File: config.mk
export PLATFORM = ihp-sg13g2
export DESIGN_NAME = pc_sequencer
export DESIGN_NICKNAME = d
export VERILOG_FILES = /design/src/rtl/rv_pipe_pkg.sv /design/src/rtl/perf_counter.sv /design/src/rtl/pc_sequencer.sv
export SDC_FILE = /design/constraint.sdc
export NUM_CORES = 1
export LEC_CHECK = 0
export ABC_AREA = 1
export BUFFER_PORTS_ARGS = -buffer_cell sg13g2_buf_2
export CORE_ASPECT_RATIO = 1.2
export CORE_MARGIN = 17
export CORE_UTILIZATION = 54
export DETAILED_ROUTE_END_ITERATION = 16
export MAX_ROUTING_LAYER = Metal4
export PLACE_DENSITY = 0.82
export SKIP_LAST_GASP = 1
export SLEW_MARGIN = 20
export SYNTH_ARGS = -nofsm -noshare
export SYNTH_HDL_FRONTEND = slang
export SYNTH_SLANG_ARGS = --single-unit
File: constraint.sdc
create_clock -name clk -period 3.6 [get_ports clk]
set_input_delay 0.54 -clock clk [delete_from_list [all_inputs] [get_ports clk]]
set_output_delay 0.54 -clock clk [all_outputs]
set_load 0.01 [all_outputs]
File: src/rtl/rv_pipe_pkg.sv
// Shared RV32IM pipeline definitions: datapath width, PC increment,
// reset vector and the fetch sequencer state encoding.
package rv_pipe_pkg;

  localparam int XLEN = 32;
  localparam logic [XLEN-1:0] PC_INC = 32'd4;
  localparam logic [XLEN-1:0] RESET_PC_DEFAULT = 32'h0000_0000;

  typedef enum logic [1:0] {
    PCS_BOOT = 2'd0,
    PCS_RUN  = 2'd1,
    PCS_PEND = 2'd2
  } pcs_state_e;

endpackage

File: src/rtl/perf_counter.sv
// Wrapping event counter with enable and asynchronous active-high reset.
module perf_counter #(
  parameter int W = 32
) (
  input  logic         clk,
  input  logic         reset,
  input  logic         en,
  output logic [W-1:0] count
);

  logic [W-1:0] count_q;
  logic [W-1:0] count_d;

  always_comb begin
    count_d = count_q;
    if (en) count_d = count_q + 1'b1;
  end

  always_ff @(posedge clk or posedge reset) begin
    if (reset) count_q <= '0;
    else       count_q <= count_d;
  end

  assign count = count_q;

endmodule

File: src/rtl/pc_sequencer.sv
// Fetch-stage PC sequencer: sequential fetch, EX redirects (with a pending
// slot when imem is busy), load-use and mul/div stalls, plus perf counters.
module pc_sequencer
  import rv_pipe_pkg::*;
#(
  parameter logic [31:0] RESET_PC = RESET_PC_DEFAULT,
  parameter int          CNT_W    = 32
) (
  input  logic             clk,
  input  logic             reset,
  input  logic             redirect_valid,
  input  logic [31:0]      redirect_addr,
  input  logic             stall_req,
  input  logic             muldiv_busy,
  input  logic             imem_ready,
  output logic [31:0]      pc,
  output logic [31:0]      pc_plus4,
  output logic             fetch_valid,
  output logic             pc_stall,
  output logic             if_id_stall,
  output logic             if_id_flush,
  output logic             id_ex_flush,
  output logic             misalign_err,
  output logic [CNT_W-1:0] redirect_count,
  output logic [CNT_W-1:0] stall_count
);

  pcs_state_e      state_q, state_d;
  logic [XLEN-1:0] pc_q, pc_d;
  logic [XLEN-1:0] pending_q, pending_d;
  logic            fetch_valid_q, fetch_valid_d;
  logic            misalign_q, misalign_d;

  logic [XLEN-1:0] pc_inc;
  logic [XLEN-1:0] target_aligned;
  logic            redirect_accept;
  logic            stall_cnt_en;

  assign pc_inc         = pc_q + PC_INC;
  assign target_aligned = {redirect_addr[31:2], 2'b00};

  always_comb begin
    state_d         = state_q;
    pc_d            = pc_q;
    pending_d       = pending_q;
    fetch_valid_d   = fetch_valid_q;
    misalign_d      = misalign_q;
    pc_stall        = 1'b0;
    if_id_stall     = 1'b0;
    if_id_flush     = 1'b0;
    id_ex_flush     = 1'b0;
    redirect_accept = 1'b0;

    if (!reset) begin
      unique case (state_q)
        PCS_BOOT: begin
          pc_stall      = 1'b1;
          state_d       = PCS_RUN;
          fetch_valid_d = 1'b1;
        end
        PCS_RUN: begin
          if (muldiv_busy) begin
            pc_stall    = 1'b1;
            if_id_stall = 1'b1;
          end else if (redirect_valid) begin
            // Redirect outranks stall_req: the stalled instruction is wrong-path.
            if_id_flush     = 1'b1;
            id_ex_flush     = 1'b1;
            redirect_accept = 1'b1;
            if (redirect_addr[1:0] != 2'b00) misalign_d = 1'b1;
            if (imem_ready) begin
              pc_d = target_aligned;
            end else begin
              pc_stall  = 1'b1;
              pending_d = target_aligned;
              state_d   = PCS_PEND;
            end
          end else if (stall_req || !imem_ready) begin
            pc_stall    = 1'b1;
            if_id_stall = 1'b1;
          end else begin
            pc_d = pc_inc;
          end
        end
        PCS_PEND: begin
          // EX is already flushed, so any new redirect here is stale.
          pc_stall    = 1'b1;
          if_id_stall = 1'b1;
          if (imem_ready && !muldiv_busy) begin
            pc_d    = pending_q;
            state_d = PCS_RUN;
          end
        end
        default: state_d = PCS_BOOT;
      endcase
    end
  end

  always_ff @(posedge clk or posedge reset) begin
    if (reset) begin
      state_q       <= PCS_BOOT;
      pc_q          <= RESET_PC;
      pending_q     <= '0;
      fetch_valid_q <= 1'b0;
      misalign_q    <= 1'b0;
    end else begin
      state_q       <= state_d;
      pc_q          <= pc_d;
      pending_q     <= pending_d;
      fetch_valid_q <= fetch_valid_d;
      misalign_q    <= misalign_d;
    end
  end

  assign stall_cnt_en = pc_stall && (state_q != PCS_BOOT);

  perf_counter #(.W(CNT_W)) u_redirect_cnt (
    .clk   (clk),
    .reset (reset),
    .en    (redirect_accept),
    .count (redirect_count)
  );

  perf_counter #(.W(CNT_W)) u_stall_cnt (
    .clk   (clk),
    .reset (reset),
    .en    (stall_cnt_en),
    .count (stall_count)
  );

  assign pc           = pc_q;
  assign pc_plus4     = pc_inc;
  assign fetch_valid  = fetch_valid_q;
  assign misalign_err = misalign_q;

endmodule

==> results of run 1 <==
## worst register-to-register path, delay by kind of cell, from the launching register on
| family | cells | stage delay [ns] |
|---|---|---|
| flip-flops | 1 | 0.23 |
| AND/OR/NAND/NOR | 13 | 1.89 |
| AO/OA/AOI/OAI | 1 | 0.06 |
| buffers and inverters | 3 | 0.33 |
## kinds of logic (layout without fill, tap and decap cells)
family          count (synthesis)  count (layout)  share of synthesized area
compound gates                178             178                      0.147
other cells                     1               4                   0.000639
xor+xnor                       65              65                     0.0831
simple gates                  184             184                      0.137
buf+inv                       139             385                     0.0724
mux                             5               5                    0.00799
flops                         128             128                      0.552
## final timing paths
check / startpoint / to / slack (ns) / depth (start not counted)
max in group asynchronous: reset / u_redirect_cnt.count[30]$_DFFE_PP0P_ / 2.20 / 6
min reg2reg: u_redirect_cnt.count[31]$_DFFE_PP0P_ / u_redirect_cnt.count[31]$_DFFE_PP0P_ / 0.28 / 1
max: pc[2]$_DFFE_PP0P_ / pc_plus4[31] / 0.27 / 16
max reg2reg: pc[2]$_DFFE_PP0P_ / pc[31]$_DFFE_PP0P_ / 0.97 / 17
min: u_redirect_cnt.count[31]$_DFFE_PP0P_ / u_redirect_cnt.count[31]$_DFFE_PP0P_ / 0.28 / 1
min in group asynchronous: reset / u_redirect_cnt.count[0]$_DFFE_PP0P_ / 0.63 / 3
## sequential cells by signal, summed over array words and instances (netlist names)
signal	count
pending_q	30
pc	30
u_stall_cnt.count	32
misalign_err	1
fetch_valid	1
u_redirect_cnt.count	32
state_q	2
## area by class of cell
cell class	instances	share of cell area
Sequential cell	128	0.429
Multi-Input combinational cell	432	0.291
Timing Repair Buffer	228	0.135
Clock buffer	49	0.103
Inverter	108	0.0403
Tie cell	4	0.00198
## cells in the final DEF (no fill, tap or decap), drive strengths merged
| cell type | count |
|---|---|
| a21o | 1 |
| a21oi | 88 |
| a22oi | 26 |
| and3 | 2 |
| and4 | 1 |
| buf | 277 |
| dfrbpq | 128 |
| inv | 108 |
| mux2 | 5 |
| nand2 | 69 |
| nand2b | 4 |
| nand3 | 20 |
| nand4 | 7 |
| nor2 | 40 |
| nor2b | 20 |
| nor3 | 16 |
| nor4 | 5 |
| o21ai | 63 |
| tielo | 4 |
| xnor2 | 51 |
| xor2 | 14 |
## layer usage
metal / vias up / GRT usage / part of all wire / routed length (um)
Metal5: - / - / 0 / 0
Metal4: 0 / 0 / 0.030 / 715
Metal3: 157 / 0.153 / 0.43 / 10400
Metal2: 2561 / 0.263 / 0.54 / 12800
Metal1: 2882 / - / - / -
## metrics by stage
stage / power, mW / hold WS (ns) / worst slack, ns / util / instance area (um^2)
floorplan: 3.15 / 0.268 / 0.663 / - / 11400
global placement: 3.59 / 0.271 / 0.573 / 0.638 / 13100
detailed placement: 3.62 / 0.276 / 0.455 / 0.638 / 13100
CTS: 5.47 / 0.282 / 0.00677 / 0.712 / 14600
global route: 5.69 / 0.296 / 0.0261 / 0.715 / 14600
finish: 5.47 / 0.277 / 0.266 / 0.715 / 14600
## power groups by stage
stage               sequential (mW)  combinational, mW  clock (mW)
CTS                            2.57               1.05        1.85
detailed placement             2.58               1.04           0
floorplan                      2.59              0.560           0
finish                         2.57               1.05        1.84
global route                   2.60               1.17        1.92
global placement               2.57               1.02           0
## what timing repair did
| action | in CTS | in global routing |
|---|---|---|
| gates resized for setup | 0 | 0 |
| setup buffers | 0 | 7 |
| endpoints found under the setup margin | 0 | 7 |
==> results.json, run 1 <==
{
  "min_period_ns": 3.33,
  "fillers": 910,
  "power_leakage_nw": 479,
  "multiInputGateArea_mm2": 0.00426,
  "synthTopCellsByCount": "128 x dfrbpq_1, 107 x inv_1, 87 x a21oi_1",
  "port_buffers": 167,
  "final_cells": 949,
  "synth_top_cell_by_area": "dfrbpq_1",
  "layout-drive-gt1-share": 0.241,
  "drc": 0,
  "tightest_slew_ns": 0.365,
  "clock-root-buffer": "buf_8",
  "register_area_mm2": 0.00627,
  "die_w_um": 166,
  "worst_path_most_repeated_cell": "nor3_2",
  "grt_pass1_vias": 5605,
  "cts_sinks": 128,
  "power_density_mw_per_mm2": 374,
  "numCtsBuffers": 49,
  "drv_cap": 0,
  "ys_ff_latch": 128,
  "die_height_um": 193,
  "syn_inst": 700,
  "final_net_count": 989,
  "dieArea_mm2": 0.0321,
  "critPathMaxStageDelay_ns": 0.23,
  "switching_power_mw": 1.31,
  "cts_tree": "done",
  "worstPathMaxFanout": 5,
  "io_pins": 172,
  "hpwlAfterDp_um": 18000,
  "wl_per_cell_um": 25.1,
  "firstDrtPassIters": 5,
  "drv_slew": 0,
  "peakVddDrop_mv": 5.84,
  "cts-hold-fix-buffers": 0,
  "diodes": 0,
  "maxSlewHeadroom": 0.854,
  "critPathLaunchType": "register",
  "syn_area_mm2": 0.0114,
  "cp_top_family": "simple AND/OR/NAND/NOR gates",
  "synth.top_cell.area_share": 0.552,
  "rsz0062_at_grt": "no",
  "crit_path_end_kind": "primary output",
  "synth-main-ff-cell": "dfrbpq_1",
  "grt_pass1_wl_um": 37100,
  "power_frac_seq": 0.470,
  "routed_wl_um": 23800,
  "drtIter0Drc": 383,
  "overflow": 0,
  "tns_ns": 0,
  "cp_cell_sequence": "nand2_2, nor3_2, nand4_1, buf_2, nor3_2, nand4_1, buf_4, nor3_2, nand3_1, buf_4, nor3_2, nand3_1, nor3_2, nand3_1, nand2_1, buf_2",
  "swShare": 0.240,
  "core_mm2": 0.0205,
  "core.rowCount": 41,
  "hold_class": "register to register",
  "timing.fmax_mhz": 300,
  "internal-power_mw": 4.15,
  "clk_latency_ns": 0.36,
  "cp.required_ns": 3.06,
  "yosysSeqAreaShare": 0.552,
  "drv_fanout": 1,
  "combPwrFrac": 0.193,
  "path_class": "register to primary output",
  "viasPerCell": 5.90,
  "setup_violations": 0,
  "start_util": 0.555,
  "cp.arrival_ns": 2.79,
  "grt_max_degree": 17,
  "ys_warn_count": 1,
  "yosys-top-cells-area": "dfrbpq_1 55%, a21oi_1 6.9%, xnor2_1 6.5%",
  "avgSynthCellArea_um2": 16.2,
  "yosysUniqueCellTypes": 28,
  "clk_pin_slew_ns": 0.02,
  "antenna_found_initial": 0,
  "yosysMostFrequentCell": "dfrbpq_1",
  "clkPwrFrac": 0.337,
  "cp.buffers_inverters": 4,
  "cts_buffer_depth": 3,
  "fin_worst_skew_ns": 0.00902,
  "grt.total_usage": 0.140,
  "htree_levels": 5,
  "antenna_left": 0,
  "hold_viol": 0,
  "outcome": "complete, but fails checks",
  "violations": "max-fanout violations",
  "vias": 5600,
  "nWellTaps": 0,
  "dp.cells": 893,
  "cp_slowest_cell": "dfrbpq_1",
  "fin_crit_sh": 0.926,
  "area_growth_pct": 28.8,
  "place_congestion": 0.707
}
Note: power is estimated with default switching activity, not from simulation.
==> inputs of run 2 (changes only) <==
- CAP_MARGIN: not set -> 25
- CORE_UTILIZATION: 54 -> 49
- PLACE_DENSITY: 0.82 -> 0.79
- SLEW_MARGIN: 20 -> not set
- clock period: 3.6 -> 2.8 ns (I/O delays scaled with it)
==> run 2 against run 1 <==
Effect of this change:
- the run still ends with max-fanout violations unresolved
- cell count grew 3.0%
- total power grew 30%
- setup slack lost 0.22 ns
- non-clock buffer count grew 28
- combinational power grew 35%
- hold slack lost 0.027 ns
- critical path depth is the same
- critical path type unchanged
- critical endpoint is now pc_plus4[30]
- largest power group unchanged
==> results.json, run 2 (synthesis gave the netlist of run 1 again) <==
{
  "viasPerCell": 5.80,
  "cts_sinks": 128,
  "hold_viol": 0,
  "clkPwrFrac": 0.333,
  "power_density_mw_per_mm2": 475,
  "firstDrtPassIters": 4,
  "cts_buffer_depth": 3,
  "grt_pass1_wl_um": 38700,
  "grt.total_usage": 0.135,
  "die_w_um": 173,
  "switching_power_mw": 1.71,
  "pre_cts_ws_ns": 0.0905,
  "routed_wl_um": 25000,
  "power_leakage_nw": 588,
  "final_common_cell": "buf_2",
  "cp_top_family": "simple AND/OR/NAND/NOR gates",
  "antenna_found_initial": 0,
  "hpwlAfterDp_um": 18900,
  "place_congestion": 0.705,
  "utilization": 0.663,
  "drv_fanout": 1,
  "critPathLaunchType": "register",
  "dieArea_mm2": 0.0347,
  "fin_ws_ns": 0.0495,
  "htree_levels": 5,
  "internal-power_mw": 5.37,
  "start_util": 0.506,
  "drtIter0Drc": 218,
  "violations": "max-fanout violations",
  "timing.fmax_mhz": 364,
  "drv_cap": 0,
  "core_mm2": 0.0225,
  "min_period_ns": 2.75,
  "nWellTaps": 0,
  "outcome": "complete, but fails checks",
  "multiInputGateArea_mm2": 0.00428,
  "worstPathMaxFanout": 5,
  "power_frac_seq": 0.467,
  "critPathMaxStageDelay_ns": 0.21,
  "cp_slowest_cell": "dfrbpq_2",
  "cp_cell_sequence": "nand2_2, nor3_2, nand4_1, buf_2, nor3_2, nand4_1, buf_2, nor3_2, nand3_1, nor3_2, nand3_1, buf_4, nor3_2, buf_8, xor2_1, buf_2",
  "path_class": "register to primary output",
  "clk_pin_slew_ns": 0.02,
  "diodes": 0,
  "fin_worst_skew_ns": 0.00909,
  "hold_class": "input pin to register",
  "wl_metal2_um": 13100,
  "grt_pass1_vias": 5824,
  "cp.arrival_ns": 2.33,
  "peakVddDrop_mv": 6.82,
  "register_area_mm2": 0.00628,
  "fin_crit_sh": 0.982,
  "antenna_left": 0,
  "rsz0062_at_grt": "yes",
  "numCtsBuffers": 49,
  "maxSlewHeadroom": 0.879,
  "crit_path_end_kind": "primary output",
  "combPwrFrac": 0.200,
  "cts_tree": "done",
  "wl_per_cell_um": 25.6,
  "die_height_um": 201,
  "grt_max_degree": 17,
  "core.rowCount": 43,
  "cp.required_ns": 2.38,
  "worst_path_most_repeated_cell": "nor3_2",
  "clk_latency_ns": 0.36,
  "fillers": 1084,
  "route.metal3.wl_um": 11100,
  "layout-drive-gt1-share": 0.251,
  "final_net_count": 1017,
  "cts-hold-fix-buffers": 0,
  "final_cell_mix": "173 x buf_2, 125 x dfrbpq_1, 105 x inv_1",
  "clock-root-buffer": "buf_8",
  "io_pins": 172,
  "port_buffers": 167,
  "swShare": 0.241,
  "dr_wl_metal4_um": 768,
  "area_growth_pct": 31.1,
  "tightest_slew_ns": 0.304,
  "setup_violations": 0,
  "drv_slew": 0,
  "totalPowerFinal_mw": 7.08,
  "cp.buffers_inverters": 5,
  "overflow": 0,
  "drc": 0,
  "vias": 5663
}
-- run 2: cell types whose count changed in the layout (fill, tap and decap cells not counted), moves of 3 or more --
cell,delta
dfrbpq_1,-3
buf_2,+5
dfrbpq_2,+3
buf_1,+22
nand2_1,-3
nand2_2,+3
-- run 2: tightest hold or removal path, delay by kind of cell --
kind	cells	cell delay (ns)
compound gates	1	0.06
buf+inv	2	0.10
-- run 2: final cells by class --
class                           instances  area share
Tie cell                                4     0.00195
Sequential cell                       128       0.421
Timing Repair Buffer                  256       0.148
Clock buffer                           49       0.101
Inverter                              108      0.0401
Multi-Input combinational cell        432       0.287
-- run 2: worst paths after layout --
kind	from	cells after the start	slack, ns	end
max in group asynchronous	reset	5	1.71	u_stall_cnt.count[30]$_DFFE_PP0P_
setup / recovery	pc[2]$_DFFE_PP0P_	16	0.05	pc_plus4[30]
hold / removal	redirect_addr[21]	3	0.25	pending_q[21]$_DFFE_PP0P_
setup reg to reg	u_stall_cnt.count[0]$_DFFE_PP0P_	16	0.41	u_stall_cnt.count[23]$_DFFE_PP0P_
min in group asynchronous	reset	3	0.49	pending_q[2]$_DFFE_PP0P_
hold reg to reg	u_stall_cnt.count[31]$_DFFE_PP0P_	1	0.27	u_stall_cnt.count[31]$_DFFE_PP0P_
-- run 2: what timing repair did --
item                       CTS  global route
setup buffers               22            10
resized for setup            1            11
setup endpoints to repair    7            11
pin swaps                    5             8
-- run 2: per-stage QoR --
stage / TNS, ns / hold WS (ns) / cells / cell area, um^2
floorplan: 0 / 0.268 / 703 / 11400
global placement: 0 / 0.269 / 900 / 13100
detailed placement: 0 / 0.271 / 900 / 13100
CTS: 0 / 0.235 / 971 / 14800
global route: -0.423 / 0.239 / 977 / 14900
finish: 0 / 0.251 / 977 / 14900
-- run 2: power by group through the flow --
| stage | Combinational, mW | Sequential [mW] | Clock, mW |
|---|---|---|---|
| floorplan | 0.721 | 3.32 | 0 |
| global placement | 1.34 | 3.30 | 0 |
| detailed placement | 1.36 | 3.32 | 0 |
| CTS | 1.38 | 3.30 | 2.38 |
| global route | 1.57 | 3.35 | 2.47 |
| finish | 1.42 | 3.31 | 2.36 |
-- run 2: metal layers --
layer / track usage / vias to the layer above / part of all wire
Metal2: 0.246 / 2584 / 0.52
Metal5: - / - / 0
Metal3: 0.151 / 135 / 0.44
Metal1: - / 2944 / -
Metal4: 0.00334 / 0 / 0.031
==> inputs of run 3 (changes only) <==
- PLACE_DENSITY: 0.79 -> not set
- PLACE_DENSITY_LB_ADDON: not set -> 0.2
==> run 3 against run 2 <==
Effect of this change:
- the run still ends with max-fanout violations unresolved
- sequential share of layout area shrank 0.13 points
- sequential power is essentially flat
- clock skew grew 0.0047 ns
- fmax grew 2.4%
- clock power is essentially flat
==> results.json, run 3 (synthesis gave the netlist of run 1 again) <==
{
  "outcome": "complete, but fails checks",
  "violations": "max-fanout violations",
  "grt_pass1_vias": 5941,
  "maxSlewHeadroom": 0.875,
  "tns_ns": 0,
  "holdPathStages": 3,
  "io_pins": 172,
  "cp_top_family": "simple AND/OR/NAND/NOR gates",
  "min_from": "redirect_addr[24]",
  "grt.total_usage": 0.134,
  "clk_pin_slew_ns": 0.02,
  "cp.required_ns": 2.38,
  "grt_pass1_wl_um": 38800,
  "worstPathMaxFanout": 4,
  "rsz0062_at_grt": "yes",
  "viasPerCell": 5.78,
  "rrSetupSlack_ns": 0.32,
  "r2r-end": "pc[31]$_DFFE_PP0P_",
  "path_class": "register to primary output",
  "tightest_slew_ns": 0.314,
  "peakVddDrop_mv": 15.3,
  "cp.arrival_ns": 2.27,
  "power_leakage_nw": 581,
  "cts_sinks": 128,
  "timing.fmax_mhz": 372,
  "register_area_mm2": 0.00628,
  "totalPowerFinal_mw": 7.09,
  "overflow": 0,
  "critPathLaunchType": "register",
  "die_height_um": 201,
  "final_cell_mix": "169 x buf_2, 125 x dfrbpq_1, 105 x inv_1",
  "cp_slowest_cell": "xor2_1",
  "final_common_cell": "buf_2",
  "cts-hold-fix-buffers": 0,
  "nWellTaps": 0,
  "crit_path_end_kind": "primary output",
  "worst_path_most_repeated_cell": "nor3_2",
  "multiInputGateArea_mm2": 0.00429,
  "cts_tree": "done",
  "cp_cell_sequence": "nand2_2, nor3_2, nand4_1, buf_2, nor3_2, nand4_1, buf_2, nor3_2, nand3_1, nor3_2, nand3_1, buf_4, nor3_2, xor2_1, buf_2",
  "wl_per_cell_um": 25.2,
  "power_density_mw_per_mm2": 475,
  "diodes": 0,
  "clk_latency_ns": 0.37,
  "grt_max_degree": 17,
  "drc": 0,
  "fillers": 1104,
  "min_period_ns": 2.69,
  "crit_cells": 15,
  "core.rowCount": 43,
  "cp.buffers_inverters": 4,
  "drv_cap": 0,
  "critPathMaxStageDelay_ns": 0.19,
  "layout-drive-gt1-share": 0.244,
  "cts_buffer_depth": 3,
  "die_w_um": 173,
  "fin_crit_sh": 0.959,
  "hold_class": "input pin to register",
  "port_buffers": 167,
  "setup_violations": 0,
  "routed_wl_um": 24900,
  "vias": 5714,
  "dieArea_mm2": 0.0347,
  "antenna_found_initial": 0,
  "fin_worst_skew_ns": 0.0138,
  "htree_levels": 5,
  "hold_viol": 0,
  "clock-root-buffer": "buf_8",
  "rr_startpoint": "pc[3]$_DFFE_PP0P_",
  "drv_slew": 0,
  "antenna_left": 0,
  "place_congestion": 0.698,
  "core_mm2": 0.0225,
  "drv_fanout": 1,
  "firstDrtPassIters": 4,
  "area_growth_pct": 31.5,
  "hold_path_end": "pending_q[24]$_DFFE_PP0P_",
  "final_net_count": 1028,
  "numCtsBuffers": 49,
  "start_util": 0.506,
  "drtIter0Drc": 336,
  "hpwlAfterDp_um": 18800,
  "rr_worst_depth": 24
}
## run 3: cell count changes in the layout (fill, tap and decap cells not counted), moves of 2 or more
cell,before,now
buf_1,80,97
buf_2,173,169
buf_8,35,33
nor2_1,39,37
nor2_2,1,3
## run 3: stage by stage
| step | setup WS (ns) | hold WS [ns] | util | instances | instance area [um^2] |
|---|---|---|---|---|---|
| after floorplan | 0.359 | 0.268 | - | 703 | 11400 |
| after global placement | 0.0965 | 0.270 | 0.583 | 900 | 13100 |
| after detailed placement | 0.0144 | 0.278 | 0.583 | 900 | 13100 |
| after CTS | -0.00624 | 0.224 | 0.664 | 988 | 14900 |
| after global routing | -0.114 | 0.228 | 0.665 | 988 | 14900 |
| final | 0.115 | 0.248 | 0.665 | 988 | 14900 |
## run 3: worst max path at each step
stage,to,from,slack [ns]
floorplan,pc_plus4[31],pc[2]$_DFFE_PP0P_,0.36
detailed placement,pc_plus4[31],pc[2]$_DFFE_PP0P_,0.01
global placement,pc_plus4[28],pc[2]$_DFFE_PP0P_,0.1
global route,pc_plus4[9],pc[4]$_DFFE_PP0P_,-0.11
finish,pc_plus4[30],pc[3]$_DFFE_PP0P_,0.11
CTS,pc_plus4[30],pc[2]$_DFFE_PP0P_,-0.006
## run 3: timing repair
item,4_1_cts,5_1_grt
setup buffers,39,9
pin swaps,14,14
setup endpoints to repair,8,13
gates resized for setup,6,5
## run 3: area by class of cell
class,instances,share of cell area
Sequential cell,128,0.420
Clock buffer,49,0.101
Multi-Input combinational cell,432,0.287
Inverter,108,0.0397
Timing Repair Buffer,267,0.151
Tie cell,4,0.00194
## run 3: routing by layer
metal,GRT usage,wire [um]
Metal5,-,0
Metal4,0.00307,669
Metal3,0.141,10600
Metal2,0.256,13600
## run 3: worst min-delay path, stage by stage
cell and delay, ns:
buf_2 0.06, inv_1 0.04, o21ai_1 0.06
## run 3: power by group
group	internal, mW	total [mW]	switching, mW
combinational	0.604	1.43	0.826
sequential	3.08	3.30	0.219
clock	1.69	2.36	0.673
